**src/rtl/cosine_controller.sv**
```systemverilog
// ---------------------------------------------------------------------------
// cosine_controller
//
// Sequencing FSM for the cosine-distance datapath. A trigger in StandBy
// starts one calculation. The calculation runs through Alert (1 cycle),
// StartCalculation (1 cycle) and AccumulateTerms (TERMS cycles, term walks
// 0..TERMS-1). It then waits in CalculateDistance for the datapath's done
// flag. result_valid pulses for the first StandBy cycle after a normal
// completion.
//
// Optional feature (macro COSINE_WATCHDOG_EN):
//   When defined, an 8-bit watchdog bounds the time spent in
//   CalculateDistance to TIMEOUT cycles. On expiry the FSM returns to
//   StandBy, the sticky timeout_err flag is set, and no result is
//   signalled. When undefined, CalculateDistance waits indefinitely and
//   timeout_err is tied low.
//
// Parameters
//   TERMS        series terms accumulated per calculation (1..15)
//   TIMEOUT      watchdog limit in CalculateDistance cycles (1..255)
//
// Ports
//   clk          clock, rising-edge active
//   asyncclear   asynchronous active-high reset
//   trigger      calculation request, sampled only in StandBy
//   abort        synchronous cancel of a calculation in progress
//   done         datapath completion flag, honoured only in CalculateDistance
//   state        current state code (StandBy=0 .. CalculateDistance=4)
//   term         index of the term being accumulated, 0 outside AccumulateTerms
//   alert        high while in Alert
//   busy         high in every state except StandBy
//   result_valid one-cycle pulse when the distance output is final
//   timeout_err  sticky watchdog error flag
// ---------------------------------------------------------------------------
module cosine_controller #(
  parameter int TERMS   = 6,
  parameter int TIMEOUT = 15
) (
  input  logic       clk,
  input  logic       asyncclear,
  input  logic       trigger,
  input  logic       abort,
  input  logic       done,
  output logic [2:0] state,
  output logic [3:0] term,
  output logic       alert,
  output logic       busy,
  output logic       result_valid,
  output logic       timeout_err
);

  // Elaboration-time range checks on the configuration.
  if (TERMS < 1 || TERMS > 15) begin : gTermsRange
    $error("cosine_controller: TERMS must be in 1..15");
  end
  if (TIMEOUT < 1 || TIMEOUT > 255) begin : gTimeoutRange
    $error("cosine_controller: TIMEOUT must be in 1..255");
  end

  typedef enum logic [2:0] {
    StandBy           = 3'd0,
    Alert             = 3'd1,
    StartCalculation  = 3'd2,
    AccumulateTerms   = 3'd3,
    CalculateDistance = 3'd4
  } stateT;

  localparam logic [3:0] LastTerm = 4'(TERMS - 1);

  stateT      stateReg;
  stateT      nextState;
  logic [3:0] termReg;
  logic [3:0] nextTerm;
  logic       validReg;
  logic       nextValid;

  // Abort is only meaningful while a calculation is running.
  logic abortActive;
  assign abortActive = abort && (stateReg != StandBy);

`ifdef COSINE_WATCHDOG_EN
  logic [7:0] wdCount;
  logic [7:0] nextWdCount;
  logic       timeoutReg;
  logic       setTimeout;
  logic       wdExpire;

  // The count holds the number of CalculateDistance cycles already
  // completed, so reaching TIMEOUT-1 in the current cycle means this is
  // the TIMEOUT-th cycle spent waiting.
  assign wdExpire = (wdCount == 8'(TIMEOUT - 1));
`endif

  // Next-state, term sequencing and completion decode.
  always_comb begin
    nextState = stateReg;
    nextTerm  = 4'd0;
    nextValid = 1'b0;
`ifdef COSINE_WATCHDOG_EN
    nextWdCount = wdCount;
    setTimeout  = 1'b0;
`endif
    case (stateReg)
      StandBy: begin
        if (trigger) begin
          nextState = Alert;
        end
      end
      Alert: begin
        nextState = StartCalculation;
      end
      StartCalculation: begin
        // term is already 0 here and stays 0 for the first accumulate cycle.
        nextState = AccumulateTerms;
      end
      AccumulateTerms: begin
        if (termReg == LastTerm) begin
          nextState = CalculateDistance;
`ifdef COSINE_WATCHDOG_EN
          nextWdCount = 8'd0;
`endif
        end else begin
          nextTerm = termReg + 4'd1;
        end
      end
      CalculateDistance: begin
        if (done) begin
          nextState = StandBy;
          nextValid = 1'b1;
`ifdef COSINE_WATCHDOG_EN
        end else if (wdExpire) begin
          nextState  = StandBy;
          setTimeout = 1'b1;
        end else begin
          nextWdCount = wdCount + 8'd1;
`endif
        end
      end
      default: begin
        // Unused codes 5..7 recover to StandBy.
        nextState = StandBy;
      end
    endcase

    // Abort overrides every other outcome, including done and watchdog expiry.
    if (abortActive) begin
      nextState = StandBy;
      nextTerm  = 4'd0;
      nextValid = 1'b0;
`ifdef COSINE_WATCHDOG_EN
      setTimeout = 1'b0;
`endif
    end
  end

  always_ff @(posedge clk or posedge asyncclear) begin
    if (asyncclear) begin
      stateReg <= StandBy;
      termReg  <= 4'd0;
      validReg <= 1'b0;
    end else begin
      stateReg <= nextState;
      termReg  <= nextTerm;
      validReg <= nextValid;
    end
  end

`ifdef COSINE_WATCHDOG_EN
  always_ff @(posedge clk or posedge asyncclear) begin
    if (asyncclear) begin
      wdCount    <= 8'd0;
      timeoutReg <= 1'b0;
    end else begin
      wdCount <= nextWdCount;
      // Sticky until the next asyncclear; never blocks a new trigger.
      if (setTimeout) begin
        timeoutReg <= 1'b1;
      end
    end
  end

  assign timeout_err = timeoutReg;
`else
  assign timeout_err = 1'b0;
`endif

  // Status outputs decode straight from the state register so that
  // asyncclear takes effect on them without waiting for a clock.
  assign state        = stateReg;
  assign term         = termReg;
  assign alert        = (stateReg == Alert);
  assign busy         = (stateReg != StandBy);
  assign result_valid = validReg;

endmodule
```
**config.mk**
```make
export PLATFORM = asap7
export DESIGN_NAME = cosine_controller
export DESIGN_NICKNAME = d
export VERILOG_FILES = /design/src/rtl/cosine_controller.sv
export SDC_FILE = /design/constraint.sdc
export NUM_CORES = 1
export LEC_CHECK = 0
export BUFFER_PORTS_ARGS = -buffer_cell BUFx2_ASAP7_75t_R
export CAP_MARGIN = 40
export CORE_AREA = 1 1 5.1 5.3
export CORNER = WC
export DETAILED_ROUTE_END_ITERATION = 8
export DIE_AREA = 0 0 6.1 6.3
export PLACE_DENSITY = 0.71
export SLEW_MARGIN = 20
export SYNTH_ARGS = -nofsm -noshare
export SYNTH_HDL_FRONTEND = slang
export SYNTH_SLANG_ARGS = --single-unit
```
**constraint.sdc**
```tcl
# times in ps, capacitances in fF
create_clock -name clk -period 280 [get_ports clk]
set_input_delay 0 -clock clk [delete_from_list [all_inputs] [get_ports clk]]
set_output_delay 0 -clock clk [all_outputs]
set_load 2 [all_outputs]
```
Yosys cells after proc, flatten, opt, wreduce, memory -nomap -nowiden. Index checks and enable logic that the tools add are counted.

Flip-flop bits (word level): 8. Bits of input ports: 5. Output and inout bits: 11. Logic and storage cells: 27.

Add/subtract/negate cells: 1. Equality and inequality tests: 8. Multiplexer cells: 11. Reduce and logical (&&, ||, !) cells: 4.

Operator list (number): one-hot mux 3 bit (5 select lines) (1); 2-to-1 mux 3 bit (4); 2-to-1 mux 4 bit (3); != test 3 bit, second input constant (3); equality test 3 x 2 -> 1 bit, second input constant (2); adder 4 x 1 -> 4 bit, second input constant (1); equality test 4 x 3 -> 1 bit, second input constant (1); equality test 3 x 1 -> 1 bit, second input constant (1); equality test 3 bit, second input constant (1); zero test 3 bit (1); 2-to-1 mux 1 bit (3); AND reduction 3 bit (1); nonzero test 3 bit (1); logical AND 1 bit (1).

Logic depth before layout (Yosys ltp). Gate-level depths: netlist (run 1).

Word-level depth: 4. Depth in mapped cells: 4. Mapped depth without buffers: 4.

Least setup slack after synthesis (run 1). Ideal clock, no wire load.

Path type: reg-to-reg. From: register termReg[1] (netlist: term[1]). To: register stateReg[2] (netlist: state[2]). Library setup time: 36.4 ps. Arrival: 284.9 ps. Required time: 243.6 ps. Setup slack: -41.4 ps. Stages on the path, launching flop included: 5. Buffers on the path: 0. Period minus slack after synthesis: 321.4 ps. Path through: DFFASRHQNx1 INVx4 OR4x2 OR4x1 AOI21x1.

Cells in the longest elaborated chain, start to end: 3.

RTL lines: from (decl) (RTL line 72) `logic [3:0] termReg;`; from (signal assigned) (RTL line 163) `termReg <= nextTerm;`; equality test 4 x 3 -> 1 bit (RTL line 117) `if (termReg == LastTerm) begin`; != test 3 bit (no source line); AND reduction 3 bit (no source line); to (signal assigned) (RTL line 158) `stateReg <= StandBy;`; to (signal assigned) (RTL line 162) `stateReg <= nextState;`; to (decl) (RTL line 70) `stateT stateReg;`.

No other way between the ends. A chain may end at the register's enable or synchronous reset.

Worst setup path after layout (run 1).
From: register termReg[1] (netlist: term[1]). To: register termReg[3] (netlist: term[3]).

Cells in the longest elaborated chain, start to end: 4. Elaborated cells between the ends (all ways): 5. Those cells by class: 1 x add/sub; 1 x eq/ne; 3 x mux.

RTL lines: adder 4 x 1 -> 4 bit / equality test 4 x 3 -> 1 bit (equally long branches) (RTL line 123, 117); 2-to-1 mux 4 bit (*) (RTL line 117); 2-to-1 mux 4 bit (*) (RTL line 103) `case (stateReg)`; 2-to-1 mux 4 bit (*) (RTL line 146) `if (abortActive) begin`; named net nextTerm[3] (RTL line 73) `logic [3:0] nextTerm;`.

Mark *: on every way through the listed nets, which the timed path passes. The rest lies on a longest branch.

==> impl_metrics.py, run 1 <==
metrics = {
    "clocking": {
        "htreeDepth": 1,
        "clock_sinks": 8,
        "clock_path_buffers": 2,
        "clock-root-buffer": "BUFx2",
        "clock_latency_ps": 54,
        "cts_tree": "built",
        "clkTransAtPathRegs_ps": 24,
        "cts_inserted_buffers": 3,
    },
    "route": {
        "m2_length_um": 40,
        "avgRoutedWirePerCell_um": 1.13,
        "wirelength_um": 131,
        "wl_m3_um": 67,
        "first_pass_iters": 4,
        "drtIter0Drc": 19,
        "viasPerCell": 4.72,
        "route.m4.wl_um": 19,
        "vias": 548,
        "drt_drc_violations_left": 0,
        "drtAntennaViolNets": 0,
    },
    "floorplanning": {
        "die-width_um": 6.10,
        "num_rows": 15,
        "start_util_pct": 37.3,
        "die_area_um2": 38.4,
        "dieHeight_um": 6.30,
        "coreArea_um2": 16.4,
        "io-pin-count": 16,
    },
    "setup_path": {
        "rrSetupSlack_ps": -18,
        "critPathRequiredTime_ps": 308,
        "slowest_stage": "DFFASRHQNx1",
        "criticalPathCategory": "flip-flop to flip-flop",
        "crit_chain": "BUFx3 -> OR3x1 -> XNOR2x2 -> AND2x2",
        "critPathLaunchType": "flip-flop",
        "cp_slowest_stage_delay_ps": 110,
        "critPathMaxFanout": 2,
        "arrival_ps": 326,
        "critPathCaptureType": "flip-flop",
    },
    "power": {
        "comb_power_share_pct": 34.5,
        "power_density_mw_per_mm2": 5500,
        "switching_power_mw": 0.0189,
        "seqPwrFrac_pct": 34.4,
        "clockPowerShare_pct": 31.1,
        "switching_share_pct": 34.7,
        "power_leakage_nw": 119,
        "intPower_mw": 0.0354,
        "ir_worst_vdd_mv": 1.34,
    },
    "timing": {
        "worst_pin_slew_ps": 106,
        "finalCriticalPeriod_ps": 298,
        "fin_crit_sh_pct": 106,
        "rsz0062_at_grt": "true",
        "hold_ws_ps": 1.75,
        "fin_ws_ps": -17.8,
        "finalHoldViolations": 0,
        "slew_headroom_pct": 67.0,
        "setup_viol": 5,
        "tns_ps": -61.3,
        "slew_violations": 0,
        "skew_ps": 3.71,
        "clock.fmax_mhz": 3360,
    },
    "final_layout": {
        "drive_above_1_share_pct": 58.1,
        "multi_input_area_um2": 2.29,
        "regArea_um2": 3.03,
        "instances_no_fill": 116,
        "syn_to_final_growth_pct": 61.7,
        "diodes": 0,
        "n_fill_cell": 99,
        "num-nets-final": 93,
    },
    "place": {
        "dp.cells": 103,
        "dp_hpwl_um": 101,
        "io_buffers": 14,
        "gp_congestion": 0.501,
    },
    "synthesis": {
        "ys_ff_latch": 8,
        "synth.most_common_cell": "DFFASRHQNx1",
        "synthesis.area_um2": 6.12,
        "yosysWarningCount": 1,
        "synth_top_area_share_pct": 49.5,
        "yosysUniqueCellTypes": 23,
        "synthArstFlopShare_pct": 100,
        "synth_top_area_cell": "DFFASRHQNx1",
        "synth_flop_cell": "DFFASRHQNx1",
        "synth_commonest_cells": "8 x DFFASRHQNx1, 7 x INVx1, 3 x AND3x1, 3 x INVx2, 3 x OR3x1",
        "ys_top_cells_by_area": "DFFASRHQNx1 50%, INVx1 5.0%, AND3x1 4.3%",
        "synthCells": 45,
        "synth_seq_area_share_pct": 49.5,
        "syn-mean-instance-area_um2": 0.136,
    },
    "run_status": {
        "violations": "setup timing",
        "outcome": "finished, violations left",
    },
    "run": {
        "maxCapViolCount": 0,
    },
    "grt": {
        "grt_pass1_vias": 577,
        "grt_max_degree": 9,
        "grt_usage_pct": 4.61,
        "grt_overflow": 0,
        "grt_pass1_wl_um": 225,
    },
    "worst_hold_path": {
        "min_path_type": "input port to flip-flop",
    },
}
repair_timing:
| action | in CTS | in global routing |
|---|---|---|
| setup buffers | 3 | 1 |
| gates resized for setup | 3 | 3 |
| cloned | 0 | 0 |
| endpoints found under the setup margin | 4 | 6 |
| endpoints found under the hold margin | 11 | 0 |
| hold buffers | 6 | 0 |
| pin swaps | 2 | 1 |
power groups by stage:
stage               logic, mW  registers [mW]  clock network [mW]
finish                 0.0188          0.0188              0.0169
global route           0.0197          0.0188              0.0184
CTS                    0.0184          0.0187              0.0174
detailed placement     0.0163          0.0190                   0
global placement       0.0162          0.0190                   0
floorplan              0.0102          0.0197                   0
registers in the layout, summed over array words and instances, names as in the netlist:
name,flops
result_valid,1
state,3
term,4
critical path: cells and delay by family (launching register included):
family / cells / cell delay (ps)
xor gates and xnor gates: 1 / 45
buffers and inverters: 1 / 42
DFF: 1 / 110
and+or+nand+nor: 2 / 74
per-layer routing:
metal / up-vias / track usage [%] / part of all wire, %
M1: 218 / - / -
M2: 287 / 7.77 / 31
M3: 35 / 9.85 / 51
M4: 8 / 2.41 / 15
M5: 0 / 2.39 / 3.1
M6: 0 / 0 / 0
M7: - / 0 / 0
logic make-up (layout without fill, tap and decap cells):
kind of cell              Yosys count  after routing  share of synthesized area (%)
and+or+nand+nor                    16             16                           25.2
buffers and inverters              13             47                           11.7
DFF                                 8              8                           49.5
AOI/OAI and AO/OA                   4              4                           6.90
other                               2              9                           1.43
xor gates and xnor gates            2              2                           5.24
path summary, 6_finish.rpt:
kind | start | endpoint | cells after the start
max | term[1]$_DFF_PP0_ | term[3]$_DFF_PP0_ | 4
min | trigger | state[0]$_DFFE_PP0P_ | 3
max reg2reg | term[1]$_DFF_PP0_ | term[3]$_DFF_PP0_ | 4
min reg2reg | term[2]$_DFF_PP0_ | state[2]$_DFFE_PP0P_ | 3
max in group asynchronous | asyncclear | state[0]$_DFFE_PP0P_ | 4
min in group asynchronous | asyncclear | term[1]$_DFF_PP0_ | 4
metrics by stage:
stage	area [um2]	worst slack, ps	total power [mW]	util, %
final	9.90	-17.8	0.0545	60.4
after global routing	9.90	-22.6	0.0569	60.4
after CTS	9.78	-18.0	0.0545	59.6
after detailed placement	8.86	-25.7	0.0353	54.0
after global placement	8.86	-22.2	0.0353	54.0
after floorplan	6.44	-28.3	0.0299	-
cell usage in the layout, fill, tap and decap left out, drive strengths merged:
cell / n
AND2: 2
AND3: 4
AND4: 3
AND5: 1
AO21: 1
AOI21: 1
BUF: 36
DFFASRHQN: 8
INV: 11
NAND2: 1
OA21: 1
OA211: 1
OR3: 3
OR4: 2
TIEHI: 8
TIELO: 1
XNOR2: 1
XOR2: 1
cell type report:
| class | count | area share, % |
|---|---|---|
| sequential | 8 | 30.6 |
| timing repair buffer | 33 | 25.3 |
| multi-input combinational | 22 | 23.1 |
| tap | 30 | 8.84 |
| inverter | 11 | 5.89 |
| tie | 9 | 3.98 |
| clock buffer | 3 | 2.21 |
No activity file was read; power rests on OpenSTA's default activity.
==> run 2: changes to the inputs <==
Settings changed: CTS_BUF_LIST set to BUFx16f_ASAP7_75t_R, SKIP_CTS_REPAIR_TIMING set to 1.
==> impl_metrics.py, run 2 (synthesis results as in run 1) <==
metrics = {
    "run_status": {
        "outcome": "finished, violations left",
        "violations": "setup timing",
    },
    "setup_path": {
        "crit_start": "term[1]$_DFF_PP0_",
        "rrSetupSlack_ps": -21,
        "critPathCaptureType": "flip-flop",
        "criticalPathCategory": "flip-flop to flip-flop",
        "slowest_stage": "DFFASRHQNx1",
        "crit_path_end": "term[3]$_DFF_PP0_",
        "critPathLaunchType": "flip-flop",
        "crit_chain": "BUFx3 -> OR3x1 -> XNOR2x2 -> AND2x2",
        "critPathRequiredTime_ps": 297,
        "r2r_cells": 4,
        "arrival_ps": 318,
        "cp_slowest_stage_delay_ps": 106,
        "critPathMaxFanout": 2,
        "path_delay_family": "flip-flops",
        "reg2reg_to": "term[3]$_DFF_PP0_",
        "critPathBufInv": 1,
        "critical_path_depth": 4,
        "regToRegStartpoint": "term[1]$_DFF_PP0_",
    },
    "run": {
        "maxCapViolCount": 0,
    },
    "timing": {
        "rsz0062_at_grt": "true",
        "slew_violations": 0,
        "fin_ws_ps": -20.7,
        "hold_ws_ps": 6.30,
        "slew_headroom_pct": 67.0,
        "fin_crit_sh_pct": 107,
        "skew_ps": 1.32,
        "worst_pin_slew_ps": 106,
        "setup_viol": 4,
        "finalCriticalPeriod_ps": 301,
        "finalHoldViolations": 0,
        "tns_ps": -64.6,
        "clock.fmax_mhz": 3330,
    },
    "final_layout": {
        "diodes": 0,
        "instances_no_fill": 111,
        "final_cell_mix": "23 x BUFx2, 8 x DFFASRHQNx1, 8 x TIEHIx1, 6 x INVx1, 5 x BUFx3",
        "syn_to_final_growth_pct": 67.4,
        "regArea_um2": 3.03,
        "largest_register_ffs": 4,
        "drive_above_1_share_pct": 55.6,
        "multi_input_area_um2": 2.29,
        "n_fill_cell": 97,
        "layout_commonest_cell": "BUFx2",
        "num-nets-final": 88,
    },
    "grt": {
        "grt_pass1_vias": 522,
        "grt_max_degree": 9,
        "grt_overflow": 0,
        "grt_usage_pct": 4.74,
        "grt_pass1_wl_um": 218,
    },
    "route": {
        "viasPerCell": 4.82,
        "vias": 535,
        "drtIter0Drc": 9,
        "avgRoutedWirePerCell_um": 1.17,
        "wl_m3_um": 62,
        "wirelength_um": 130,
        "maxUsedRoutingLayer": "M5",
        "first_pass_iters": 2,
        "m2_length_um": 43,
        "drt_drc_violations_left": 0,
        "route.m4.wl_um": 16,
        "drtAntennaViolNets": 0,
    },
    "clocking": {
        "clock-root-buffer": "BUFx16f",
        "clock_path_buffers": 2,
        "cts_tree": "built",
        "clock_latency_ps": 48,
        "clkTransAtPathRegs_ps": 11,
        "htreeDepth": 1,
        "cts_inserted_buffers": 3,
        "clock_sinks": 8,
    },
    "floorplanning": {
        "io-pin-count": 16,
        "coreArea_um2": 16.4,
        "die-width_um": 6.10,
        "dieHeight_um": 6.30,
        "start_util_pct": 37.3,
        "num_rows": 15,
        "die_area_um2": 38.4,
    },
    "place": {
        "place_ws_ps": -25.7,
        "gp_congestion": 0.501,
        "dp.cells": 103,
        "dp_hpwl_um": 101,
        "io_buffers": 14,
    },
    "worst_hold_path": {
        "min_path_type": "input port to asynchronous set/reset pin",
    },
    "power": {
        "power_density_mw_per_mm2": 10500,
        "power_leakage_nw": 129,
        "ir_worst_vdd_mv": 4.09,
    },
}
run 2: per-stage QoR:
stage	area, um2	utilization [%]	power (mW)
2_1_floorplan	6.44	-	0.0299
3_3_place_gp	8.86	54.0	0.0353
3_5_place_dp	8.86	54.0	0.0353
4_1_cts	9.83	59.9	0.107
5_1_grt	10.2	62.5	0.111
6_report	10.2	62.5	0.108
run 2: how the worst min path moves through the flow:
| stage | startpoint | to | slack [ps] | cells past startpoint |
|---|---|---|---|---|
| 2_1_floorplan | abort | state[2]$_DFFE_PP0P_ | -11 | 1 |
| 3_3_place_gp | abort | state[2]$_DFFE_PP0P_ | 17 | 2 |
| 3_5_place_dp | abort | state[2]$_DFFE_PP0P_ | 17 | 2 |
| 4_1_cts | abort | state[2]$_DFFE_PP0P_ | -34 | 2 |
| 5_1_grt | asyncclear | term[0]$_DFF_PP0_ | 12 | 3 |
| 6_report | asyncclear | term[3]$_DFF_PP0_ | 6 | 3 |
run 2: power breakdown:
part	total, mW	leakage, nW	switching, mW	internal (mW)
clock	0.0713	21.2	0.0137	0.0576
combinational	0.0175	92.3	0.00914	0.00827
sequential	0.0189	15.2	0.000999	0.0179
total	0.108	129	0.0238	0.0838
run 2: worst min-delay path, cell delays in order:
cell,delay [ps]
BUFx2,23
BUFx2,26
INVx1,45
run 2: final cells by class:
type                       instances  area share (%)
multi-input combinational         22            22.3
tap                               30            8.53
clock buffer                       3            9.39
inverter                          11            5.69
tie                                9            3.84
sequential                         8            29.6
timing repair buffer              28            20.6
run 2: metal layers:
metal	vias to the layer above	GRT usage, %
M7	-	0
M6	0	0
M2	277	7.77
M5	0	3.59
M4	8	3.10
M1	208	-
M3	42	9.03
==> run 3: changes to the inputs <==
Clock period 280 ps to 250 ps, I/O delays scaled along.
==> impl_metrics.py, run 3 (synthesis results as in run 1) <==
metrics = {
    "clocking": {
        "clock_sinks": 8,
        "clock_path_buffers": 2,
        "htreeDepth": 1,
        "cts_tree": "built",
        "clkTransAtPathRegs_ps": 10,
        "clock-root-buffer": "BUFx16f",
        "clock_latency_ps": 47,
        "cts_inserted_buffers": 3,
    },
    "setup_path": {
        "crit_start": "term[1]$_DFF_PP0_",
        "criticalPathCategory": "flip-flop to flip-flop",
        "critPathCaptureType": "flip-flop",
        "rrSetupSlack_ps": -52,
        "critPathMaxFanout": 2,
        "critPathLaunchType": "flip-flop",
        "critPathRequiredTime_ps": 266,
        "regToRegStartpoint": "term[1]$_DFF_PP0_",
        "arrival_ps": 318,
    },
    "place": {
        "io_buffers": 14,
        "gp_congestion": 0.495,
        "placed_area_um2": 9.16,
        "dp_hpwl_um": 103,
    },
    "grt": {
        "grt_overflow": 0,
        "grt_max_degree": 9,
        "use_m2_pct": 7.88,
        "grt_usage_pct": 4.55,
        "gr-usage-m4_pct": 2.52,
        "grt_pass1_wl_um": 218,
        "use_m3_pct": 8.71,
        "grt_pass1_vias": 561,
        "busiest_layer": "M3",
    },
    "final_layout": {
        "layout_commonest_cell": "BUFx2",
        "postLayoutCellArea_um2": 10.8,
        "syn_to_final_growth_pct": 76.9,
        "final_core_util_pct": 66.0,
        "diodes": 0,
        "largest_register_ffs": 4,
        "num-nets-final": 92,
        "drive_above_1_share_pct": 58.8,
        "final_cell_mix": "21 x BUFx2, 8 x BUFx3, 8 x DFFASRHQNx1, 8 x TIEHIx1, 6 x INVx1",
        "n_fill_cell": 100,
    },
    "timing": {
        "fin_ws_ps": -51.7,
        "setup_viol": 8,
        "skew_ps": 1.16,
        "slew_violations": 0,
        "fin_crit_sh_pct": 121,
        "worst_pin_slew_ps": 103,
        "slew_headroom_pct": 67.8,
        "finalHoldViolations": 0,
        "clock.fmax_mhz": 3310,
        "finalCriticalPeriod_ps": 302,
        "tns_ps": -241,
        "rsz0062_at_grt": "true",
    },
    "route": {
        "viasPerCell": 4.66,
        "drt_drc_violations_left": 0,
        "first_pass_iters": 3,
        "m2_length_um": 43,
        "route.m4.wl_um": 13,
        "wl_m3_um": 69,
        "drtIter0Drc": 2,
        "vias": 536,
        "wirelength_um": 132,
        "avgRoutedWirePerCell_um": 1.15,
        "drtAntennaViolNets": 0,
    },
    "run_status": {
        "outcome": "finished, violations left",
        "violations": "setup timing",
    },
    "power": {
        "power.total_mw": 0.122,
        "power_density_mw_per_mm2": 11300,
        "power_leakage_nw": 151,
        "ir_worst_vdd_mv": 4.18,
    },
    "floorplanning": {
        "dieHeight_um": 6.30,
        "num_rows": 15,
        "io-pin-count": 16,
        "coreArea_um2": 16.4,
        "die-width_um": 6.10,
        "start_util_pct": 37.3,
        "die_area_um2": 38.4,
    },
    "worst_hold_path": {
        "min_path_type": "input port to asynchronous set/reset pin",
    },
    "run": {
        "maxCapViolCount": 0,
    },
}
[run 3: cell types whose count changed in the layout (fill, tap and decap cells not counted)]
| cell | before | now |
|---|---|---|
| BUFx2 | 23 | 21 |
| INVx3 | 0 | 1 |
| AND4x2 | 1 | 2 |
| BUFx6f | 0 | 3 |
| AND4x1 | 2 | 1 |
| INVx2 | 4 | 3 |
| BUFx3 | 5 | 8 |
[run 3: path summary, 6_finish.rpt]
kind | cells past startpoint | to
min in group clk | 4 | state[2]$_DFFE_PP0P_
max reg2reg | 4 | term[3]$_DFF_PP0_
max in group asynchronous | 3 | state[1]$_DFFE_PP0P_
max | 4 | term[3]$_DFF_PP0_
min | 3 | term[2]$_DFF_PP0_
min reg2reg | 3 | state[2]$_DFFE_PP0P_
[run 3: critical path: stages (launching register included)]
cell and delay, ps:
DFFASRHQNx1 106, BUFx3 42, OR3x1 48, XNOR2x2 46
AND2x2 28
[run 3: layout make-up]
| type | count | area (um2) | area share [%] |
|---|---|---|---|
| sequential | 8 | 3.03 | 28.0 |
| timing repair buffer | 32 | 2.67 | 24.6 |
| multi-input combinational | 22 | 2.30 | 21.3 |
| clock buffer | 3 | 0.962 | 8.88 |
| tap | 30 | 0.875 | 8.08 |
| inverter | 11 | 0.598 | 5.52 |
| tie | 9 | 0.394 | 3.63 |
[run 3: through the flow]
step,worst slack [ps],hold WS [ps],instances
floorplan,-58.3,-11.1,52
global placement,-52.2,16.4,106
detailed placement,-57.0,16.9,106
CTS,-58.6,-34.2,109
global route,-57.9,10.6,115
finish,-51.7,6.00,115
[run 3: power by group]
group          internal, mW  switching [mW]
logic                0.0111          0.0106
registers            0.0200         0.00107
clock network        0.0645          0.0148
[run 3: per-layer routing]
layer / vias to the layer above / part of all wire, %
M7: - / 0
M6: 0 / 0
M5: 0 / 4.5
M4: 6 / 9.8
M3: 24 / 52
M2: 290 / 33
M1: 216 / -
